This run uses the ASAP7 PDK with modified .lib files. The gates' delay, capacitance and power values were changed, so the results differ from those of the original ASAP7. The other PDK files (.lef, .gds, wire RC) are unchanged.

==> config.mk <==
export PLATFORM = asap7
export DESIGN_NAME = fetch_stage_sequencer
export DESIGN_NICKNAME = d
export VERILOG_FILES = /design/src/rtl/fetch_stage_sequencer.sv
export SDC_FILE = /design/constraint.sdc
export NUM_CORES = 1
export LEC_CHECK = 0
export ABC_CLOCK_PERIOD_IN_PS = 337
export BUFFER_PORTS_ARGS = -buffer_cell BUFx2_ASAP7_75t_R
export CORE_MARGIN = 1.2
export CORE_UTILIZATION = 51
export CORNER = TC
export CTS_BUF_LIST = BUFx4_ASAP7_75t_R BUFx8_ASAP7_75t_R BUFx16f_ASAP7_75t_R
export CTS_CLUSTER_DIAMETER = 8
export DETAILED_ROUTE_END_ITERATION = 6
export PLACE_DENSITY = 0.74
export SLEW_MARGIN = 0
export SYNTH_ARGS = -nofsm -noshare
export SYNTH_HDL_FRONTEND = slang
export SYNTH_SLANG_ARGS = --single-unit
export TC_NLDM_LIB_FILES = /design/modified/asap7sc7p5t_AO_RVT_TT_nldm_211120.lib /design/modified/asap7sc7p5t_INVBUF_RVT_TT_nldm_220122.lib /design/modified/asap7sc7p5t_OA_RVT_TT_nldm_211120.lib /design/modified/asap7sc7p5t_SIMPLE_RVT_TT_nldm_211120.lib /design/modified/asap7sc7p5t_SEQ_RVT_TT_nldm_220123.lib
==> constraint.sdc <==
# times in ps, capacitances in fF
create_clock -name clk -period 337 [get_ports clk]
set_clock_uncertainty 5 [all_clocks]
set_input_delay 67.4 -clock clk [delete_from_list [all_inputs] [get_ports clk]]
set_output_delay 67.4 -clock clk [all_outputs]
set_load 0.5 [all_outputs]
==> src/rtl/fetch_stage_sequencer.sv <==
// IF-stage PC sequencer: drives a variable-latency instruction memory over req/ready and
// produces the IF/ID pipeline register, with a one-entry skid buffer and redirect/discard handling.
module fetch_stage_sequencer #(
  parameter int                 ADDR_W    = 16,
  parameter int                 INSTR_W   = 16,
  parameter logic [ADDR_W-1:0]  RESET_PC  = '0,
  parameter logic [INSTR_W-1:0] NOP_INSTR = '0
) (
  input  logic               clk,
  input  logic               reset,
  input  logic               stall,
  input  logic               killF,
  input  logic [1:0]         PCSrc,
  input  logic               PCsrcJType,
  input  logic [ADDR_W-1:0]  branch_target,
  input  logic [ADDR_W-1:0]  for_target,
  input  logic [ADDR_W-1:0]  jump_target,
  input  logic [ADDR_W-1:0]  ret_addr,
  output logic               imem_req,
  output logic [ADDR_W-1:0]  imem_addr,
  input  logic               imem_ready,
  input  logic [INSTR_W-1:0] imem_rdata,
  output logic               IFID_valid,
  output logic [INSTR_W-1:0] IFID_instr,
  output logic [ADDR_W-1:0]  IFID_pc,
  output logic [ADDR_W-1:0]  IFID_pcplus,
  output logic [1:0]         state_dbg
);

  // Handshake: a fetch is accepted on any rising edge where imem_req=1 and imem_ready=1;
  // imem_addr is held constant from the first cycle of imem_req until that edge.
  typedef enum logic [1:0] {
    ST_FETCH   = 2'd0,
    ST_HOLD    = 2'd1,
    ST_DISCARD = 2'd2
  } state_t;

  state_t              state, state_d;
  logic [ADDR_W-1:0]   pc, pc_d;
  logic [ADDR_W-1:0]   pc_inc;
  logic [ADDR_W-1:0]   redirect_pc;
  logic                started;
  logic                skid_valid, skid_valid_d;
  logic [INSTR_W-1:0]  skid_instr, skid_instr_d;
  logic [ADDR_W-1:0]   skid_pc, skid_pc_d;
  logic [ADDR_W-1:0]   discard_addr, discard_addr_d;
  logic                ifid_valid_d;
  logic [INSTR_W-1:0]  ifid_instr_d;
  logic [ADDR_W-1:0]   ifid_pc_d;
  logic [ADDR_W-1:0]   ifid_pcplus_d;

  assign pc_inc    = pc + ADDR_W'(1);
  assign state_dbg = state;

  // started keeps imem_req low during the first cycle after reset release.
  assign imem_req  = started && (state != ST_HOLD);
  assign imem_addr = (state == ST_DISCARD) ? discard_addr : pc;

  always_comb begin
    case (PCSrc)
      2'b01:   redirect_pc = branch_target;
      2'b10:   redirect_pc = for_target;
      2'b11:   redirect_pc = PCsrcJType ? ret_addr : jump_target;
      default: redirect_pc = pc_inc;
    endcase
  end

  always_comb begin
    state_d        = state;
    pc_d           = pc;
    skid_valid_d   = skid_valid;
    skid_instr_d   = skid_instr;
    skid_pc_d      = skid_pc;
    discard_addr_d = discard_addr;
    ifid_valid_d   = IFID_valid;
    ifid_instr_d   = IFID_instr;
    ifid_pc_d      = IFID_pc;
    ifid_pcplus_d  = IFID_pcplus;

    case (state)
      ST_FETCH: begin
        if (started) begin
          if (stall) begin
            // IF/ID is frozen; a completing fetch parks in the skid buffer.
            if (imem_ready) begin
              skid_valid_d = 1'b1;
              skid_instr_d = imem_rdata;
              skid_pc_d    = pc;
              pc_d         = pc_inc;
              state_d      = ST_HOLD;
            end
          end else if (killF) begin
            ifid_valid_d = 1'b0;
            ifid_instr_d = NOP_INSTR;
            skid_valid_d = 1'b0;
            pc_d         = redirect_pc;
            if (!imem_ready) begin
              discard_addr_d = pc;
              state_d        = ST_DISCARD;
            end
          end else if (imem_ready) begin
            ifid_valid_d  = 1'b1;
            ifid_instr_d  = imem_rdata;
            ifid_pc_d     = pc;
            ifid_pcplus_d = pc_inc;
            pc_d          = pc_inc;
          end else begin
            ifid_valid_d = 1'b0;
            ifid_instr_d = NOP_INSTR;
          end
        end
      end

      ST_HOLD: begin
        if (!stall) begin
          skid_valid_d = 1'b0;
          state_d      = ST_FETCH;
          if (killF) begin
            ifid_valid_d = 1'b0;
            ifid_instr_d = NOP_INSTR;
            pc_d         = redirect_pc;
          end else begin
            ifid_valid_d  = 1'b1;
            ifid_instr_d  = skid_instr;
            ifid_pc_d     = skid_pc;
            ifid_pcplus_d = skid_pc + ADDR_W'(1);
          end
        end
      end

      ST_DISCARD: begin
        // The stale request must still complete; its data is thrown away.
        if (imem_ready) begin
          state_d = ST_FETCH;
        end
        if (!stall) begin
          ifid_valid_d = 1'b0;
          ifid_instr_d = NOP_INSTR;
          if (killF) begin
            pc_d = redirect_pc;
          end
        end
      end

      default: begin
        state_d = ST_FETCH;
      end
    endcase
  end

  always_ff @(posedge clk or negedge reset) begin
    if (!reset) begin
      state        <= ST_FETCH;
      pc           <= RESET_PC;
      started      <= 1'b0;
      skid_valid   <= 1'b0;
      skid_instr   <= NOP_INSTR;
      skid_pc      <= '0;
      discard_addr <= '0;
      IFID_valid   <= 1'b0;
      IFID_instr   <= NOP_INSTR;
      IFID_pc      <= '0;
      IFID_pcplus  <= '0;
    end else begin
      state        <= state_d;
      pc           <= pc_d;
      started      <= 1'b1;
      skid_valid   <= skid_valid_d;
      skid_instr   <= skid_instr_d;
      skid_pc      <= skid_pc_d;
      discard_addr <= discard_addr_d;
      IFID_valid   <= ifid_valid_d;
      IFID_instr   <= ifid_instr_d;
      IFID_pc      <= ifid_pc_d;
      IFID_pcplus  <= ifid_pcplus_d;
    end
  end

endmodule

==> asap7_excerpts/config.mk <==
# From asap7/config.mk (excerpt)
# The design's config.mk overrides what is set with ?=.
export DONT_USE_CELLS          = *x1p*_ASAP7* *xp*_ASAP7*
export DONT_USE_CELLS          += SDF* ICG*
export IO_PLACER_H             ?= M4
export IO_PLACER_V             ?= M5
export PLACE_DENSITY ?= 0.60
export MIN_ROUTING_LAYER       ?= M2
export MIN_CLK_ROUTING_LAYER   ?= M4
export MAX_ROUTING_LAYER       ?= M7
==> asap7_excerpts/tech.lef <==
# From asap7/lef/asap7_tech_1x_201209.lef (excerpt)
LAYER M2
  TYPE ROUTING ;
  DIRECTION HORIZONTAL ;
  WIDTH 0.018 ;
  PITCH 0.045 0.036 ;
END M2
LAYER M3
  TYPE ROUTING ;
  DIRECTION VERTICAL ;
  PITCH 0.036 ;
  WIDTH 0.018 ;
END M3
LAYER M4
  TYPE ROUTING ;
  DIRECTION HORIZONTAL ;
  PITCH 0.048 ;
  WIDTH 0.024 ;
END M4
LAYER M5
  TYPE ROUTING ;
  DIRECTION VERTICAL ;
  PITCH 0.048 ;
  WIDTH 0.024 ;
END M5
LAYER M6
  TYPE ROUTING ;
  DIRECTION HORIZONTAL ;
  PITCH 0.064 ;
  WIDTH 0.032 ;
END M6
LAYER M7
  TYPE ROUTING ;
  DIRECTION VERTICAL ;
  PITCH 0.064 ;
  WIDTH 0.032 ;
  TYPE ROUTING ;
  DIRECTION VERTICAL ;
END M7
# From asap7/lef/asap7sc7p5t_28_R_1x_220121a.lef (excerpt)
SITE asap7sc7p5t
  CLASS CORE ;
  SIZE 0.054 BY 0.270 ;
END asap7sc7p5t
==> asap7_excerpts/setRC.tcl <==
# From asap7/setRC.tcl (excerpt)
# Resistance in kohm and capacitance in fF, per um of wire. Final timing uses extracted values instead.
set_layer_rc -layer M2 -resistance 4.62311E-02 -capacitance 1.84542E-01
set_layer_rc -layer M3 -resistance 3.63251E-02 -capacitance 1.53955E-01
set_layer_rc -layer M4 -resistance 2.03083E-02 -capacitance 1.89434E-01
set_layer_rc -layer M5 -resistance 1.93005E-02 -capacitance 1.71593E-01
set_layer_rc -layer M6 -resistance 1.18619E-02 -capacitance 1.76146E-01
set_layer_rc -layer M7 -resistance 1.25311E-02 -capacitance 1.47030E-01
set_wire_rc -signal -resistance 3.23151E-02 -capacitance 1.73323E-01
set_wire_rc -clock -resistance 5.13971E-02 -capacitance 1.44549E-01
==> asap7_excerpts/modified/cells.lib <==
/* Modified .lib (not the original ASAP7 values) */
/* An excerpt, not the whole library; the values are the modified ones that the flow read. It holds,
   for a selection of cell families, the type with the most total area after synthesis (run 1). It
   also covers part of the worst setup path after layout (run 1). Some of that path's arcs have
   their delay table, with only the index points near the path's slews and loads. The other tables
   are samples, cut to their first index points. All files have the units and conditions of the
   first. Everything else is left out. */
/* /design/modified/asap7sc7p5t_AO_RVT_TT_nldm_211120.lib (modified) */
library (asap7sc7p5t_AO_RVT_TT_nldm_211120) {
  delay_model : table_lookup;
  capacitive_load_unit (1,ff);
  leakage_power_unit : "1pW";
  time_unit : "1ps";
  voltage_unit : "1V";
  nom_voltage : 0.7;
  lu_table_template (delay_template_7x7_x1) {
    variable_1 : input_net_transition;
    variable_2 : total_output_net_capacitance;
  }
  power_lut_template (power_template_7x7_x1) {
    variable_1 : input_transition_time;
    variable_2 : total_output_net_capacitance;
  }
  cell (AO21x1_ASAP7_75t_R) {
    area : 0.08748;
    leakage_power () {
      value : 182;
    }
    pin (Y) {
      direction : output;
      function : "(A1 * A2) + (B)";
      internal_power () {
        related_pin : "B";
        when : "(!A1 * !A2)";
        rise_power (power_template_7x7_x1) {
          index_1 ("5, 10, 20");
          index_2 ("0.72, 1.44, 2.88");
          values ( \
            "0.0737826, 0.076742, 0.0791648", \
            "0.0707458, 0.073538, 0.0760499", \
            "0.0677703, 0.0701236, 0.0732935" \
          );
        }
      }
    }
    pin (A1) {
      direction : input;
      capacitance : 0.467061;
    }
    pin (A2) {
      direction : input;
      capacitance : 0.478817;
    }
    pin (B) {
      direction : input;
      capacitance : 0.479419;
    }
  }
  cell (AOI21x1_ASAP7_75t_R) {
    area : 0.11664;
    pin (Y) {
      direction : output;
      function : "(!A1 * !B) + (!A2 * !B)";
      timing () {
        related_pin : "A2";
        timing_sense : negative_unate;
        timing_type : combinational;
        cell_rise (delay_template_7x7_x1) {
          index_1 ("20, 40");
          index_2 ("0.36, 0.72, 1.44");
          values ( \
            "11.721, 13.2693, 16.1395", \
            "14.7338, 16.6158, 20.0747" \
          );
        }
      }
    }
    pin (A1) {
      direction : input;
      capacitance : 0.934517;
    }
    pin (A2) {
      direction : input;
      capacitance : 0.809163;
    }
    pin (B) {
      direction : input;
      capacitance : 0.952871;
    }
  }
}
/* /design/modified/asap7sc7p5t_INVBUF_RVT_TT_nldm_220122.lib (modified) */
library (asap7sc7p5t_INVBUF_RVT_TT_nldm_211120) {
  lu_table_template (delay_template_7x7_x1) {
    variable_1 : input_net_transition;
    variable_2 : total_output_net_capacitance;
  }
  power_lut_template (power_template_7x7_x1) {
    variable_1 : input_transition_time;
    variable_2 : total_output_net_capacitance;
  }
  cell (BUFx2_ASAP7_75t_R) {
    area : 0.0729;
    leakage_power () {
      value : 222.374;
    }
    pin (Y) {
      direction : output;
      function : "A";
      internal_power () {
        related_pin : "A";
        rise_power (power_template_7x7_x1) {
          index_1 ("5, 10, 20");
          index_2 ("1.44, 2.88");
          values ( \
            "0.099062, 0.103799", \
            "0.0969844, 0.101328", \
            "0.0926598, 0.0954328" \
          );
        }
      }
    }
    pin (A) {
      direction : input;
      capacitance : 0.448794;
    }
  }
  cell (BUFx3_ASAP7_75t_R) {
    area : 0.08748;
    pin (Y) {
      direction : output;
      function : "A";
      timing () {
        related_pin : "A";
        timing_sense : positive_unate;
        timing_type : combinational;
        cell_rise (delay_template_7x7_x1) {
          index_1 ("20, 40");
          index_2 ("1.44, 2.88");
          values ( \
            "20.3993, 22.7706", \
            "25.6271, 28.069" \
          );
        }
      }
    }
    pin (A) {
      direction : input;
      capacitance : 0.528856;
    }
  }
  cell (INVx1_ASAP7_75t_R) {
    area : 0.04374;
    leakage_power () {
      value : 57.8094;
    }
    pin (Y) {
      direction : output;
      function : "!A";
    }
    pin (A) {
      direction : input;
      capacitance : 0.483544;
    }
  }
  cell (INVx2_ASAP7_75t_R) {
    area : 0.05832;
    pin (Y) {
      direction : output;
      function : "!A";
      timing () {
        related_pin : "A";
        timing_sense : negative_unate;
        timing_type : combinational;
        cell_rise (delay_template_7x7_x1) {
          index_1 ("10, 20, 40, 80");
          index_2 ("1.44, 2.88");
          values ( \
            "9.52125, 12.8655", \
            "12.7313, 17.0421", \
            "17.0992, 23.096", \
            "23.0286, 31.329" \
          );
        }
      }
    }
    pin (A) {
      direction : input;
      capacitance : 0.930392;
    }
  }
}
/* /design/modified/asap7sc7p5t_OA_RVT_TT_nldm_211120.lib (modified) */
library (asap7sc7p5t_OA_RVT_TT_nldm_211120) {
  lu_table_template (delay_template_7x7_x1) {
    variable_1 : input_net_transition;
    variable_2 : total_output_net_capacitance;
  }
  cell (OA21x2_ASAP7_75t_R) {
    area : 0.10206;
    leakage_power () {
      value : 184.935;
    }
    pin (Y) {
      direction : output;
      function : "(A1 * B) + (A2 * B)";
      timing () {
        related_pin : "A1";
        timing_sense : positive_unate;
        timing_type : combinational;
        cell_rise (delay_template_7x7_x1) {
          index_1 ("5, 10, 20");
          index_2 ("1.44, 2.88, 5.76");
          values ( \
            "28.3971, 33.3621, 41.9797", \
            "30.4447, 35.4063, 44.0132", \
            "34.9013, 39.7876, 48.4097" \
          );
        }
      }
    }
    pin (A1) {
      direction : input;
      capacitance : 0.42156;
    }
    pin (A2) {
      direction : input;
      capacitance : 0.444517;
    }
    pin (B) {
      direction : input;
      capacitance : 0.435217;
    }
  }
}
/* /design/modified/asap7sc7p5t_SIMPLE_RVT_TT_nldm_211120.lib (modified) */
library (asap7sc7p5t_SIMPLE_RVT_TT_nldm_211120) {
  lu_table_template (delay_template_7x7_x1) {
    variable_1 : input_net_transition;
    variable_2 : total_output_net_capacitance;
  }
  cell (AND2x2_ASAP7_75t_R) {
    area : 0.08748;
    leakage_power () {
      value : 296.576;
    }
    pin (Y) {
      direction : output;
      function : "(A * B)";
      timing () {
        related_pin : "A";
        timing_sense : positive_unate;
        timing_type : combinational;
        cell_rise (delay_template_7x7_x1) {
          index_1 ("5, 10, 20");
          index_2 ("1.44, 2.88, 5.76");
          values ( \
            "25.1156, 29.7469, 37.7934", \
            "26.6812, 31.2986, 39.376", \
            "29.665, 34.2744, 42.3313" \
          );
        }
      }
    }
    pin (A) {
      direction : input;
      capacitance : 0.43016;
    }
    pin (B) {
      direction : input;
      capacitance : 0.468427;
    }
  }
  cell (NAND2x1_ASAP7_75t_R) {
    area : 0.08748;
    leakage_power () {
      value : 124.08;
    }
    pin (Y) {
      direction : output;
      function : "(!A) + (!B)";
    }
    pin (A) {
      direction : input;
      capacitance : 0.792146;
    }
    pin (B) {
      direction : input;
      capacitance : 0.792265;
    }
  }
  cell (NAND2x2_ASAP7_75t_R) {
    area : 0.1458;
    pin (Y) {
      direction : output;
      function : "(!A) + (!B)";
      timing () {
        related_pin : "A";
        timing_sense : negative_unate;
        timing_type : combinational;
        cell_fall (delay_template_7x7_x1) {
          index_1 ("10, 20");
          index_2 ("1.44, 2.88, 5.76");
          values ( \
            "7.35759, 9.1534, 12.6668", \
            "8.84016, 10.9488, 14.723" \
          );
        }
      }
    }
    pin (A) {
      direction : input;
      capacitance : 1.53764;
    }
    pin (B) {
      direction : input;
      capacitance : 1.63162;
    }
  }
  cell (NOR2x1_ASAP7_75t_R) {
    area : 0.08748;
    leakage_power () {
      value : 155.099;
    }
    pin (Y) {
      direction : output;
      function : "(!A * !B)";
      timing () {
        related_pin : "A";
        timing_sense : negative_unate;
        timing_type : combinational;
        cell_rise (delay_template_7x7_x1) {
          index_1 ("5, 10, 20");
          index_2 ("0.72, 1.44");
          values ( \
            "11.1104, 14.469", \
            "12.9104, 16.2955", \
            "15.7682, 19.535" \
          );
        }
      }
    }
    pin (A) {
      direction : input;
      capacitance : 1.05143;
    }
    pin (B) {
      direction : input;
      capacitance : 1.06804;
    }
  }
  cell (OR3x1_ASAP7_75t_R) {
    area : 0.08748;
    leakage_power () {
      value : 124.471;
    }
    pin (Y) {
      direction : output;
      function : "(A) + (B) + (C)";
      timing () {
        related_pin : "A";
        timing_sense : positive_unate;
        timing_type : combinational;
        cell_rise (delay_template_7x7_x1) {
          index_1 ("5, 10, 20");
          index_2 ("0.72, 1.44, 2.88");
          values ( \
            "10.6438, 13.092, 17.7446", \
            "11.9843, 14.4279, 19.0878", \
            "14.2843, 16.7338, 21.3989" \
          );
        }
      }
    }
    pin (A) {
      direction : input;
      capacitance : 0.579679;
    }
    pin (B) {
      direction : input;
      capacitance : 0.542001;
    }
    pin (C) {
      direction : input;
      capacitance : 0.542281;
    }
  }
  cell (TIEHIx1_ASAP7_75t_R) {
    area : 0.04374;
    leakage_power () {
      value : 1.04343;
    }
    pin (H) {
      direction : output;
      function : "1";
    }
  }
  cell (XNOR2x2_ASAP7_75t_R) {
    area : 0.16038;
    leakage_power () {
      value : 276.748;
    }
    pin (Y) {
      direction : output;
      function : "(A * B) + (!A * !B)";
      timing () {
        related_pin : "A";
        timing_sense : positive_unate;
        timing_type : combinational;
        when : "B";
        cell_rise (delay_template_7x7_x1) {
          index_1 ("5, 10");
          index_2 ("1.44, 2.88, 5.76");
          values ( \
            "21.2269, 24.8092, 30.9613", \
            "22.3461, 25.928, 32.0812" \
          );
        }
      }
    }
    pin (A) {
      direction : input;
      capacitance : 1.06019;
    }
    pin (B) {
      direction : input;
      capacitance : 1.02498;
    }
  }
}
/* /design/modified/asap7sc7p5t_SEQ_RVT_TT_nldm_220123.lib (modified) */
library (asap7sc7p5t_SEQ_RVT_TT_nldm_220123) {
  lu_table_template (delay_template_7x7) {
    variable_1 : input_net_transition;
    variable_2 : total_output_net_capacitance;
  }
  power_lut_template (passive_power_template_7x1) {
    variable_1 : input_transition_time;
  }
  cell (DFFASRHQNx1_ASAP7_75t_R) {
    area : 0.37908;
    leakage_power () {
      value : 522.285;
    }
    pin (QN) {
      direction : output;
      function : "IQN";
      timing () {
        related_pin : "CLK";
        timing_sense : non_unate;
        timing_type : rising_edge;
        cell_fall (delay_template_7x7) {
          index_1 ("5, 10, 20, 40");
          index_2 ("1.44, 2.88");
          values ( \
            "59.877, 69.2326", \
            "61.6536, 71.0138", \
            "65.1134, 74.4754", \
            "70.9484, 80.3131" \
          );
        }
      }
    }
    pin (CLK) {
      direction : input;
      capacitance : 0.402722;
      internal_power () {
        when : "(!D * !RESETN * !SETN * !QN)";
        rise_power (passive_power_template_7x1) {
          index_1 ("5, 10");
          values ( \
            "0.213611, 0.211286" \
          );
        }
      }
    }
    pin (D) {
      direction : input;
      capacitance : 0.488661;
    }
    pin (RESETN) {
      direction : input;
      capacitance : 0.643617;
    }
    pin (SETN) {
      direction : input;
      capacitance : 0.939122;
    }
    ff (IQN,IQNN) {
      clear : "!SETN";
      clocked_on : "CLK";
      next_state : "!D";
      preset : "!RESETN";
    }
  }
}
(results with the modified .lib)
======== The excerpt's cells in the synthesized netlist (run 1) ========
cells by type
  cell type         number  area (sq um)
  DFFASRHQNx1       116     43.973
  BUFx2             103     7.509
  AO21x1            76      6.648
  OA21x2            55      5.613
  NAND2x1           53      4.636
  AND2x2            48      4.199
  INVx1             91      3.980
  AOI21x1           32      3.732
  XNOR2x2           13      2.085
  OR3x1             18      1.575
  BUFx3             6       0.525
  NOR2x1            6       0.525
  INVx2             3       0.175
  TIEHIx1           1       0.044
  other types (23)  174     20.572
  all cells         795     105.792

======== Slew, load and delay along the final worst setup path (run 1) ========
Loads are pin plus wire capacitance. Wire resistance can move a delay away from a plain table lookup.
launch
  kind .................................... register to output
  launch clock arrival .................... 96.1 ps
arcs
  cell type    pins     edges       wire delay to the input (ps)  input transition (ps)  load capacitance (fF)  arc delay (ps)
  DFFASRHQNx1  CLK->QN  rise->fall  0.0                           12.3                   1.75                   64.4
  INVx2        A->Y     fall->rise  0.2                           31.2                   2.60                   19.3
  BUFx12f      A->Y     rise->rise  0.2                           22.3                   15.77                  24.0
  NAND2x2      A->Y     rise->fall  0.6                           18.9                   3.74                   11.7
  BUFx6f       A->Y     fall->fall  0.3                           16.9                   10.05                  23.2
  AOI21x1      A2->Y    fall->rise  2.8                           20.5                   1.41                   16.0
  BUFx3        A->Y     rise->rise  0.3                           23.6                   0.70                   20.1
at the end point
  arrival time ............................ 279.2 ps
  data required time ...................... 264.6 ps
  slack ................................... -14.6 ps

(results with the modified .lib)
==> flow_metrics.env, run 1 <==
export IMPL_portBuffers=155
export IMPL_cp_max_fo=19
export IMPL_crit_end="imem_addr[5]"
export IMPL_critical_path_class="register to output port"
export IMPL_r2r_end="pc[10]"
export IMPL_hold_class="primary input to register"
export IMPL_viasPerCell=7.010
export IMPL_maxSlewHeadroom_pct=59.20
export IMPL_cts_root_buffer="BUFx4"
export IMPL_crit_arrival_ps=279
export IMPL_grt_use_total_pct=10.24
export IMPL_drt_iter0_markers=132
export IMPL_finalHoldViolCount=0
export IMPL_worst_setup_path_end_kind="output port"
export IMPL_required_ps=265
export IMPL_die_w_um=16.80
export IMPL_route_detailed_drc=0
export IMPL_antennaDiodeCount=0
export IMPL_irDropWorstVdd_uv=4147
export IMPL_gp_congestion=0.5525
export IMPL_place_hpwl_um=1818
export IMPL_drt_first_pass_iters=4
export IMPL_timing_rr_start="state_dbg[0]"
export IMPL_final_seq_area_sq_um=43.97
export IMPL_setup_viol=16
export IMPL_ys_warn_count=1
export IMPL_yosysSeqAreaShare_pct=41.57
export IMPL_synth_ff_type="DFFASRHQNx1"
export IMPL_grt_start_max_net_pins=40
export IMPL_fin_crit_ps=351.6
export IMPL_failed_checks="negative setup slack"
export IMPL_yosysTopAreaCell="DFFASRHQNx1"
export IMPL_die_area_sq_um=282.3
export IMPL_grt_pass1_wl_um=3716
export IMPL_cts_sinks=116
export IMPL_start_util_pct=52.66
export IMPL_synth_area_leaders="DFFASRHQNx1 42%, BUFx2 7.1%, AO21x1 6.3%"
export IMPL_cts_tree="done"
export IMPL_finalCritPeriodShare_pct=104.3
export IMPL_nFillCells=1073
export IMPL_multi_input_area_sq_um=49.31
export IMPL_reg2reg_slack_ps=11
export IMPL_num_nets_final=1119
export IMPL_tightest_slew_ps=130.6
export IMPL_cp_startpoint="state_dbg[1]"
export IMPL_drive_above_1_share_pct=40.13
export IMPL_drv_slew=0
export IMPL_startpoint_type="register"
export IMPL_ant_nets=0
export IMPL_htree_num_levels=4
export IMPL_core_sq_um=200.9
export IMPL_wl_um=2391
export IMPL_area_growth_syn_to_layout_pct=23.29
export IMPL_whs_ps=6.186
export IMPL_dpl_instance_area_sq_um=121.3
export IMPL_layout_commonest_cell="BUFx2"
export IMPL_final_cell_mix="140 x BUFx2, 117 x TIEHIx1, 116 x DFFASRHQNx1"
export IMPL_pwr_density_cell_nw_per_um2=11490
export IMPL_synth_cell_type_count=37
export IMPL_leakagePower_nw=151.3
export IMPL_setup_slack_ps=-14.63
export IMPL_maxCapViolCount=0
export IMPL_ys_ff_latch=116
export IMPL_clkTransAtPathRegs_ps=14
export IMPL_async_flop_share_pct=100.0
export IMPL_routedWlPerCell_um=2.083
export IMPL_max_freq_mhz=2844
export IMPL_ioPinCount=156
export IMPL_clkLatencyLatePin_ps=97
export IMPL_r2r_cells=8
export IMPL_cts_made_buffers=17
export IMPL_vias=8048
export IMPL_grt_pass1_vias=7319
export IMPL_die_height_um=16.80
export IMPL_cts_buffer_depth=2
export IMPL_grt_ovfl_total=0
export IMPL_avgSynthCellArea_sq_um=0.1331
export IMPL_final_area_sq_um=130.4
export IMPL_syn_inst=795
export IMPL_tns_ps=-170.9
export IMPL_rows=52
export IMPL_outcome="finished, violations left"
export IMPL_synth_top_area_share_pct=41.57
export IMPL_rsz0062_at_grt="true"
export IMPL_synth_area_sq_um=105.8
export IMPL_fin_util_pct=64.92
==> cell type report <==
cell class                      instances  share of cell area, %
Timing Repair Buffer                  213                  13.30
Sequential cell                       116                  33.71
Tie cell                              117                  3.924
Clock buffer                           19                  4.393
Multi-Input combinational cell        472                  37.80
Tap cell                              104                  2.325
Clock inverter                         13                  1.308
Inverter                               94                  3.230
==> metal layers <==
metal / up-vias / track usage, % / routed length, um
M4: 78 / 3.950 / 325
M6: 0 / 0 / 0
M7: - / 0 / 0
M1: 3029 / - / -
M5: 0 / 2.745 / 75
M2: 4371 / 24.73 / 895
M3: 570 / 19.06 / 1094
==> registers in the layout (all words and copies together) (netlist names), 2 cells and up <==
name and count:
IFID_pcplus 16, discard_addr 16, IFID_instr 16, pc 16
skid_instr 16, state_dbg 2, skid_pc 16, IFID_pc 16
==> synth_stat cells (4+ instances only) <==
library cell	n
AND3x1	34
OA211x2	28
OR5x1	4
DFFASRHQNx1	116
BUFx2	103
OA21x2	55
AOI22x1	8
XNOR2x2	13
OR4x1	9
AO221x1	22
OAI21x1	10
BUFx3	6
AND2x2	48
AO22x1	15
AO21x1	76
INVx1	91
AO32x1	10
OR3x1	18
AOI21x1	32
OR2x2	14
NAND2x1	53
NOR2x1	6
==> power by group <==
group          total [W]  internal, W  leakage (nW)  switching (W)
Clock           0.000418     0.000223          16.5       0.000195
Combinational   0.000548     0.000257          97.0       0.000291
Sequential      0.000533     0.000453          37.7      0.0000797
==> worst max-delay path, cell delays in order, from the launching register on <==
cell and delay [ps]:
DFFASRHQNx1 64, INVx2 19, BUFx12f 24, NAND2x2 12, BUFx6f 23, AOI21x1 16, BUFx3 20
==> how the worst min path moves through the flow <==
| stage | start | end | slack [ps] | depth (start not counted) |
|---|---|---|---|---|
| final | imem_rdata[6] | skid_instr[6] | 6 | 3 |
| after global routing | imem_rdata[5] | skid_instr[5] | 2 | 3 |
| after CTS | imem_rdata[5] | skid_instr[5] | 4 | 3 |
| after detailed placement | IFID_pcplus[7] | IFID_pcplus[7] | 53 | 1 |
| after global placement | IFID_pcplus[7] | IFID_pcplus[7] | 52 | 1 |
| after floorplan | reset | IFID_instr[0] | 41 | 0 |
==> repair_timing <==
action,CTS,global route
pin swaps,0,2
setup endpoints to repair,17,17
endpoints found under the hold margin,44,0
hold buffers,3,0
gates cloned,1,0
resized for setup,27,11
setup buffers,2,5
==> through the flow <==
stage	total power, W	setup WS, ps	instances
floorplan	0.0009550	18.18	911
global placement	0.001067	17.74	1106
finish	0.001498	-14.63	1148
CTS	0.001500	-18.36	1143
detailed placement	0.001075	14.78	1106
global route	0.001561	-25.75	1148
==> cells by family (layout without fill, tap and decap cells) <==
family          after synthesis  count (layout)  share of synthesized area, %
compound gates              264             264                         27.73
buf+inv                     206             339                         11.91
simple gates                191             191                         16.17
flops                       116             116                         41.57
xor+xnor                     17              17                         2.591
other cells                   1             117                       0.04135
(Power assumes the default switching activity.)
==> run 2, diff against run 1 <==
Settings changed: BUFFER_PORTS_ARGS -buffer_cell BUFx2_ASAP7_75t_R to -buffer_cell BUFx3_ASAP7_75t_R, RECOVER_POWER from default to 25.
(results with the modified .lib)
==> flow_metrics.env, run 2 (synthesis results as in run 1) <==
export IMPL_multi_input_area_sq_um=49.31
export IMPL_path_delay_family="buffers and inverters"
export IMPL_tightest_slew_ps=150.2
export IMPL_final_cell_mix="193 x BUFx3, 117 x TIEHIx1, 116 x DFFASRHQNx1"
export IMPL_vias=8072
export IMPL_max_stage_delay_ps=64
export IMPL_maxCapViolCount=0
export IMPL_place_hpwl_um=1792
export IMPL_viasPerCell=7.068
export IMPL_rsz0062_at_grt="true"
export IMPL_die_height_um=16.80
export IMPL_wl_um=2388
export IMPL_failed_checks="negative setup slack"
export IMPL_gp_congestion=0.5532
export IMPL_finalHoldViolCount=0
export IMPL_htree_num_levels=4
export IMPL_grt_use_total_pct=10.33
export IMPL_cpMostUsedCell="BUFx6f"
export IMPL_grt_ovfl_total=0
export IMPL_cp_max_fo=10
export IMPL_required_ps=265
export IMPL_layout_commonest_cell="BUFx3"
export IMPL_cts_tree="done"
export IMPL_antennaDiodeCount=0
export IMPL_drive_above_1_share_pct=39.79
export IMPL_place_ws_ps=4.096
export IMPL_grt_pass1_wl_um=3756
export IMPL_leakagePower_nw=158.2
export IMPL_clkLatencyLatePin_ps=99
export IMPL_crit_slowest_cell="DFFASRHQNx1"
export IMPL_ioPinCount=156
export IMPL_grt_pass1_vias=7161
export IMPL_final_seq_area_sq_um=43.97
export IMPL_area_growth_syn_to_layout_pct=24.82
export IMPL_die_w_um=16.80
export IMPL_grt_start_max_net_pins=38
export IMPL_route_detailed_drc=0
export IMPL_cts_buffer_depth=2
export IMPL_min_from="imem_rdata[5]"
export IMPL_drt_first_pass_iters=4
export IMPL_hold_class="primary input to register"
export IMPL_path_cells="INVx2 > BUFx6f > NAND2x2 > BUFx6f > AOI21x1 > BUFx3"
export IMPL_dpl_instance_area_sq_um=123.2
export IMPL_final_area_sq_um=132.1
export IMPL_r2r_end="pc[1]"
export IMPL_reg2reg_slack_ps=9
export IMPL_startpoint_type="register"
export IMPL_cts_sinks=116
export IMPL_clkTransAtPathRegs_ps=13
export IMPL_cts_made_buffers=17
export IMPL_die_area_sq_um=282.3
export IMPL_cts_root_buffer="BUFx4"
export IMPL_crit_arrival_ps=281
export IMPL_maxSlewHeadroom_pct=53.06
export IMPL_start_util_pct=52.66
export IMPL_nFillCells=1063
export IMPL_timing_rr_start="state_dbg[0]"
export IMPL_fin_crit_ps=353.2
export IMPL_critical_path_class="register to output port"
export IMPL_drv_slew=0
export IMPL_rows=52
export IMPL_holdPathEnd="skid_instr[5]"
export IMPL_setup_slack_ps=-16.25
export IMPL_portBuffers=155
export IMPL_outcome="finished, violations left"
export IMPL_drt_iter0_markers=264
export IMPL_num_nets_final=1113
export IMPL_ant_nets=0
export IMPL_finalCritPeriodShare_pct=104.8
export IMPL_worst_setup_path_end_kind="output port"
export IMPL_r2r_cells=6
export IMPL_cp_buffers_inverters=4
export IMPL_core_sq_um=200.9
export IMPL_max_freq_mhz=2831
export IMPL_setup_viol=16
export IMPL_pwr_density_cell_nw_per_um2=11660
export IMPL_hold_path_depth=3
export IMPL_irDropWorstVdd_uv=4168
export IMPL_routedWlPerCell_um=2.091
## run 2: cell count changes in the layout (fill, tap and decap cells not counted), sizes merged
| cell | before | now |
|---|---|---|
| INV | 105 | 102 |
| BUF | 232 | 229 |
## run 2: final cells by class
type                       instances  share of cell area [%]
tap                              104                   2.297
sequential                       116                   33.30
clock buffer                      22                   4.957
timing repair buffer             207                   13.98
tie                              117                   3.875
multi-input combinational        472                   37.34
clock inverter                    10                   1.093
inverter                          94                   3.158
## run 2: metal layers
| metal | up-vias | share of wire (%) | GRT usage (%) | wire (um) |
|---|---|---|---|---|
| M1 | 3017 | - | - | - |
| M2 | 4374 | 37 | 24.83 | 892 |
| M3 | 597 | 45 | 18.67 | 1072 |
| M4 | 84 | 14 | 4.352 | 339 |
| M5 | 0 | 3.5 | 3.277 | 84 |
| M6 | 0 | 0 | 0 | 0 |
| M7 | - | 0 | 0 | 0 |
## run 2: tightest hold or removal path, cell delays in order
cell and delay (ps):
BUFx3 14, OR2x2 17, OA21x2 21
## run 2: worst max path at each step
stage | from | to | depth (start not counted)
2_1_floorplan | stall | pc[1] | 8
3_3_place_gp | stall | pc[1] | 7
3_5_place_dp | stall | pc[1] | 7
4_1_cts | state_dbg[1] | imem_addr[12] | 6
5_1_grt | state_dbg[1] | imem_addr[5] | 6
6_report | state_dbg[1] | imem_addr[5] | 6
## run 2: metrics by stage
stage / total power, W / instances / setup TNS [ps] / util [%] / hold WS [ps]
2_1_floorplan: 0.0009550 / 911 / 0 / - / 40.60
3_3_place_gp: 0.001090 / 1103 / 0 / 61.34 / 51.84
3_5_place_dp: 0.001098 / 1103 / 0 / 61.34 / 53.00
4_1_cts: 0.001544 / 1142 / -205.4 / 65.80 / 1.453
5_1_grt: 0.001602 / 1142 / -396.7 / 65.73 / 0.001457
6_report: 0.001539 / 1142 / -227.7 / 65.73 / 3.485
## run 2: power breakdown
part,switching (W),leakage (nW),internal [W]
clock network,0.000195,18.2,0.000248
logic,0.000293,102,0.000271
registers,0.0000787,37.7,0.000453
## run 2: repair_timing
action | in CTS | in global routing
setup buffers | 3 | 0
gates cloned | 2 | 0
resized for setup | 15 | 1
endpoints found under the hold margin | 43 | 0
pin swaps | 1 | 0
endpoints found under the setup margin | 17 | 18
hold buffers | 3 | 0
==> run 3, diff against run 2 <==
Settings changed: ABC_AREA from default to 1, CORE_UTILIZATION 51 to 57, MAX_ROUTING_LAYER from default to M5, PLACE_DENSITY 0.74 to 0.81.
(results with the modified .lib)
==> flow_metrics.env, run 3 <==
export IMPL_grt_use_total_pct=15.62
export IMPL_routedWlPerCell_um=2.030
export IMPL_yosysSeqAreaShare_pct=39.41
export IMPL_gp_congestion=0.6870
export IMPL_power_w=0.001889
export IMPL_drt_first_pass_iters=4
export IMPL_cts_buffer_depth=2
export IMPL_leakagePower_nw=167.6
export IMPL_cp_buffers_inverters=3
export IMPL_start_util_pct=58.15
export IMPL_ys_warn_count=1
export IMPL_die_height_um=16.39
export IMPL_hold_path_depth=4
export IMPL_synth_area_leaders="DFFASRHQNx1 39%, AO21x1 9.2%, NOR2x1 8.8%"
export IMPL_setup_viol=17
export IMPL_critical_path_class="register to output port"
export IMPL_grt_pass1_vias=7976
export IMPL_final_seq_area_sq_um=43.97
export IMPL_clkTransAtPathRegs_ps=13
export IMPL_grt_start_max_net_pins=41
export IMPL_cts_made_buffers=17
export IMPL_drive_above_1_share_pct=31.59
export IMPL_nFillCells=1000
export IMPL_grt_pass1_wl_um=4069
export IMPL_cp_max_fo=8
export IMPL_reg2reg_slack_ps=8
export IMPL_holdPathEnd="pc[6]"
export IMPL_r2r_end="skid_pc[14]"
export IMPL_finalHoldViolCount=0
export IMPL_synth_comb_area_leader="compound AO/OA/AOI/OAI gates"
export IMPL_dpl_cell_count=1218
export IMPL_htree_num_levels=4
export IMPL_startpoint_type="register"
export IMPL_path_cells="NAND2x2 > INVx4 > BUFx12f > NAND2x1 > OA21x2 > BUFx3"
export IMPL_finalCritPeriodShare_pct=107.9
export IMPL_viasPerCell=6.716
export IMPL_synth_area_sq_um=111.6
export IMPL_fin_cells=1308
export IMPL_tightest_slew_ps=157.2
export IMPL_synth_compound_area_share_pct=24.39
export IMPL_crit_slowest_cell="DFFASRHQNx1"
export IMPL_ys_ff_latch=116
export IMPL_async_flop_share_pct=100.0
export IMPL_required_ps=265
export IMPL_portBuffers=155
export IMPL_route_detailed_drc=0
export IMPL_layout_commonest_cell="BUFx3"
export IMPL_core_sq_um=191.8
export IMPL_grt_ovfl_total=0
export IMPL_syn_inst=864
export IMPL_synth_ff_type="DFFASRHQNx1"
export IMPL_ant_nets=0
export IMPL_synth_simple_gate_area_share_pct=24.05
export IMPL_yosysMostFrequentCell="INVx1"
export IMPL_synth_common_cells="119 x INVx1, 117 x AO21x1, 116 x DFFASRHQNx1"
export IMPL_maxCapViolCount=0
export IMPL_avgSynthCellArea_sq_um=0.1291
export IMPL_multi_input_area_sq_um=57.07
export IMPL_rows=51
export IMPL_antennaDiodeCount=0
export IMPL_timing_rr_start="state_dbg[0]"
export IMPL_failed_checks="negative setup slack"
export IMPL_cts_sinks=116
export IMPL_pwr_density_cell_nw_per_um2=13070
export IMPL_fin_util_pct=75.35
export IMPL_wl_um=2655
export IMPL_tns_ps=-423.8
export IMPL_num_nets_final=1282
export IMPL_final_cell_mix="202 x BUFx3, 117 x TIEHIx1, 116 x DFFASRHQNx1, 116 x AO21x1, 114 x INVx1"
export IMPL_die_w_um=16.39
export IMPL_r2r_cells=10
export IMPL_cts_tree="done"
export IMPL_die_area_sq_um=268.6
export IMPL_setup_slack_ps=-26.72
export IMPL_drt_iter0_markers=158
export IMPL_irDropWorstVdd_uv=4783
export IMPL_vias=8784
export IMPL_crit_arrival_ps=291
export IMPL_yosysTopAreaCell="DFFASRHQNx1"
export IMPL_max_stage_delay_ps=74
export IMPL_worst_setup_path_end_kind="output port"
export IMPL_yosys_area_share_adder_pct=0
export IMPL_maxSlewHeadroom_pct=50.88
export IMPL_whs_ps=1.479
export IMPL_ioPinCount=156
export IMPL_max_freq_mhz=2749
export IMPL_path_delay_family="flip-flops"
export IMPL_clkLatencyLatePin_ps=97
export IMPL_synth_cell_type_count=32
export IMPL_synth_xor_area_share_pct=2.444
export IMPL_area_growth_syn_to_layout_pct=29.57
export IMPL_rsz0062_at_grt="true"
export IMPL_outcome="finished, violations left"
export IMPL_hold_class="primary input to register"
export IMPL_cts_root_buffer="BUFx4"
export IMPL_place_hpwl_um=1937
export IMPL_fin_crit_ps=363.7
export IMPL_synth_top_area_share_pct=39.41
export IMPL_min_from="for_target[6]"
export IMPL_drv_slew=0
## run 3: cell types whose count changed after synthesis, moves of 14 or more
cell | before | now
AND2x2 | 48 | 3
AND3x1 | 34 | 3
AO21x1 | 76 | 117
AO221x1 | 22 | 2
AOI22x1 | 8 | 24
BUFx2 | 103 | 46
INVx1 | 91 | 119
NAND2x1 | 53 | 111
NAND3x1 | 0 | 17
NOR2x1 | 6 | 112
OA211x2 | 28 | 0
XOR2x2 | 3 | 17
## run 3: metrics by stage
step                cell area (sq um)  setup WS, ps
detailed placement              132.0         24.36
finish                          144.6        -26.72
CTS                             142.7        -23.76
global route                    144.6        -36.12
global placement                132.0         28.61
floorplan                       116.6         49.51
## run 3: per-layer routing
layer	vias up	global-route usage, %	wire (um)
M1	3313	-	-
M3	666	23.20	1264
M6	0	-	0
M4	87	4.325	358
M7	-	-	0
M2	4718	28.13	935
M5	0	3.259	96
## run 3: how the worst max path moves through the flow
stage            startpoint             to  cells after the start
3_3_place_gp   state_dbg[1]   imem_addr[6]                      6
5_1_grt        state_dbg[0]   imem_addr[3]                      6
4_1_cts        state_dbg[0]  imem_addr[10]                      6
3_5_place_dp   state_dbg[1]  imem_addr[11]                      6
6_report       state_dbg[0]   imem_addr[5]                      6
2_1_floorplan  state_dbg[0]       imem_req                      6
## run 3: repair_timing
| item | in CTS | in global routing |
|---|---|---|
| resized for setup | 24 | 11 |
| setup endpoints to repair | 17 | 29 |
| pin swaps | 2 | 2 |
| gates cloned | 5 | 1 |
| hold endpoints to repair | 73 | 14 |
| setup buffers | 9 | 9 |
| hold buffers | 26 | 9 |
## run 3: tightest hold or removal path, cell delays in order
cell and delay (ps):
BUFx3 14, AOI221x1 11, NAND2x1 6, AO21x1 18
## run 3: where the power goes
group | internal, W | switching (W) | leakage (nW)
Sequential | 0.000505 | 0.000166 | 36.1
Clock | 0.000224 | 0.000177 | 16.3
Combinational | 0.000362 | 0.000455 | 115
Total | 0.00109 | 0.000799 | 168
## run 3: cell families (layout without fill, tap and decap cells)
logic type / after synthesis / in the layout
flip-flops: 116 / 116
AND/OR/NAND/NOR: 287 / 287
buffers and inverters: 185 / 411
AO/OA/AOI/OAI: 258 / 258
other: 1 / 117
XOR/XNOR: 17 / 17
## run 3: final cells by class
class	count	share of cell area [%]
tap	102	2.057
multi-input combinational	562	39.48
sequential	116	30.42
inverter	125	4.024
timing repair buffer	254	15.73
clock inverter	9	0.5144
timing repair inverter	1	0.06051
tie	117	3.540
clock buffer	22	4.175
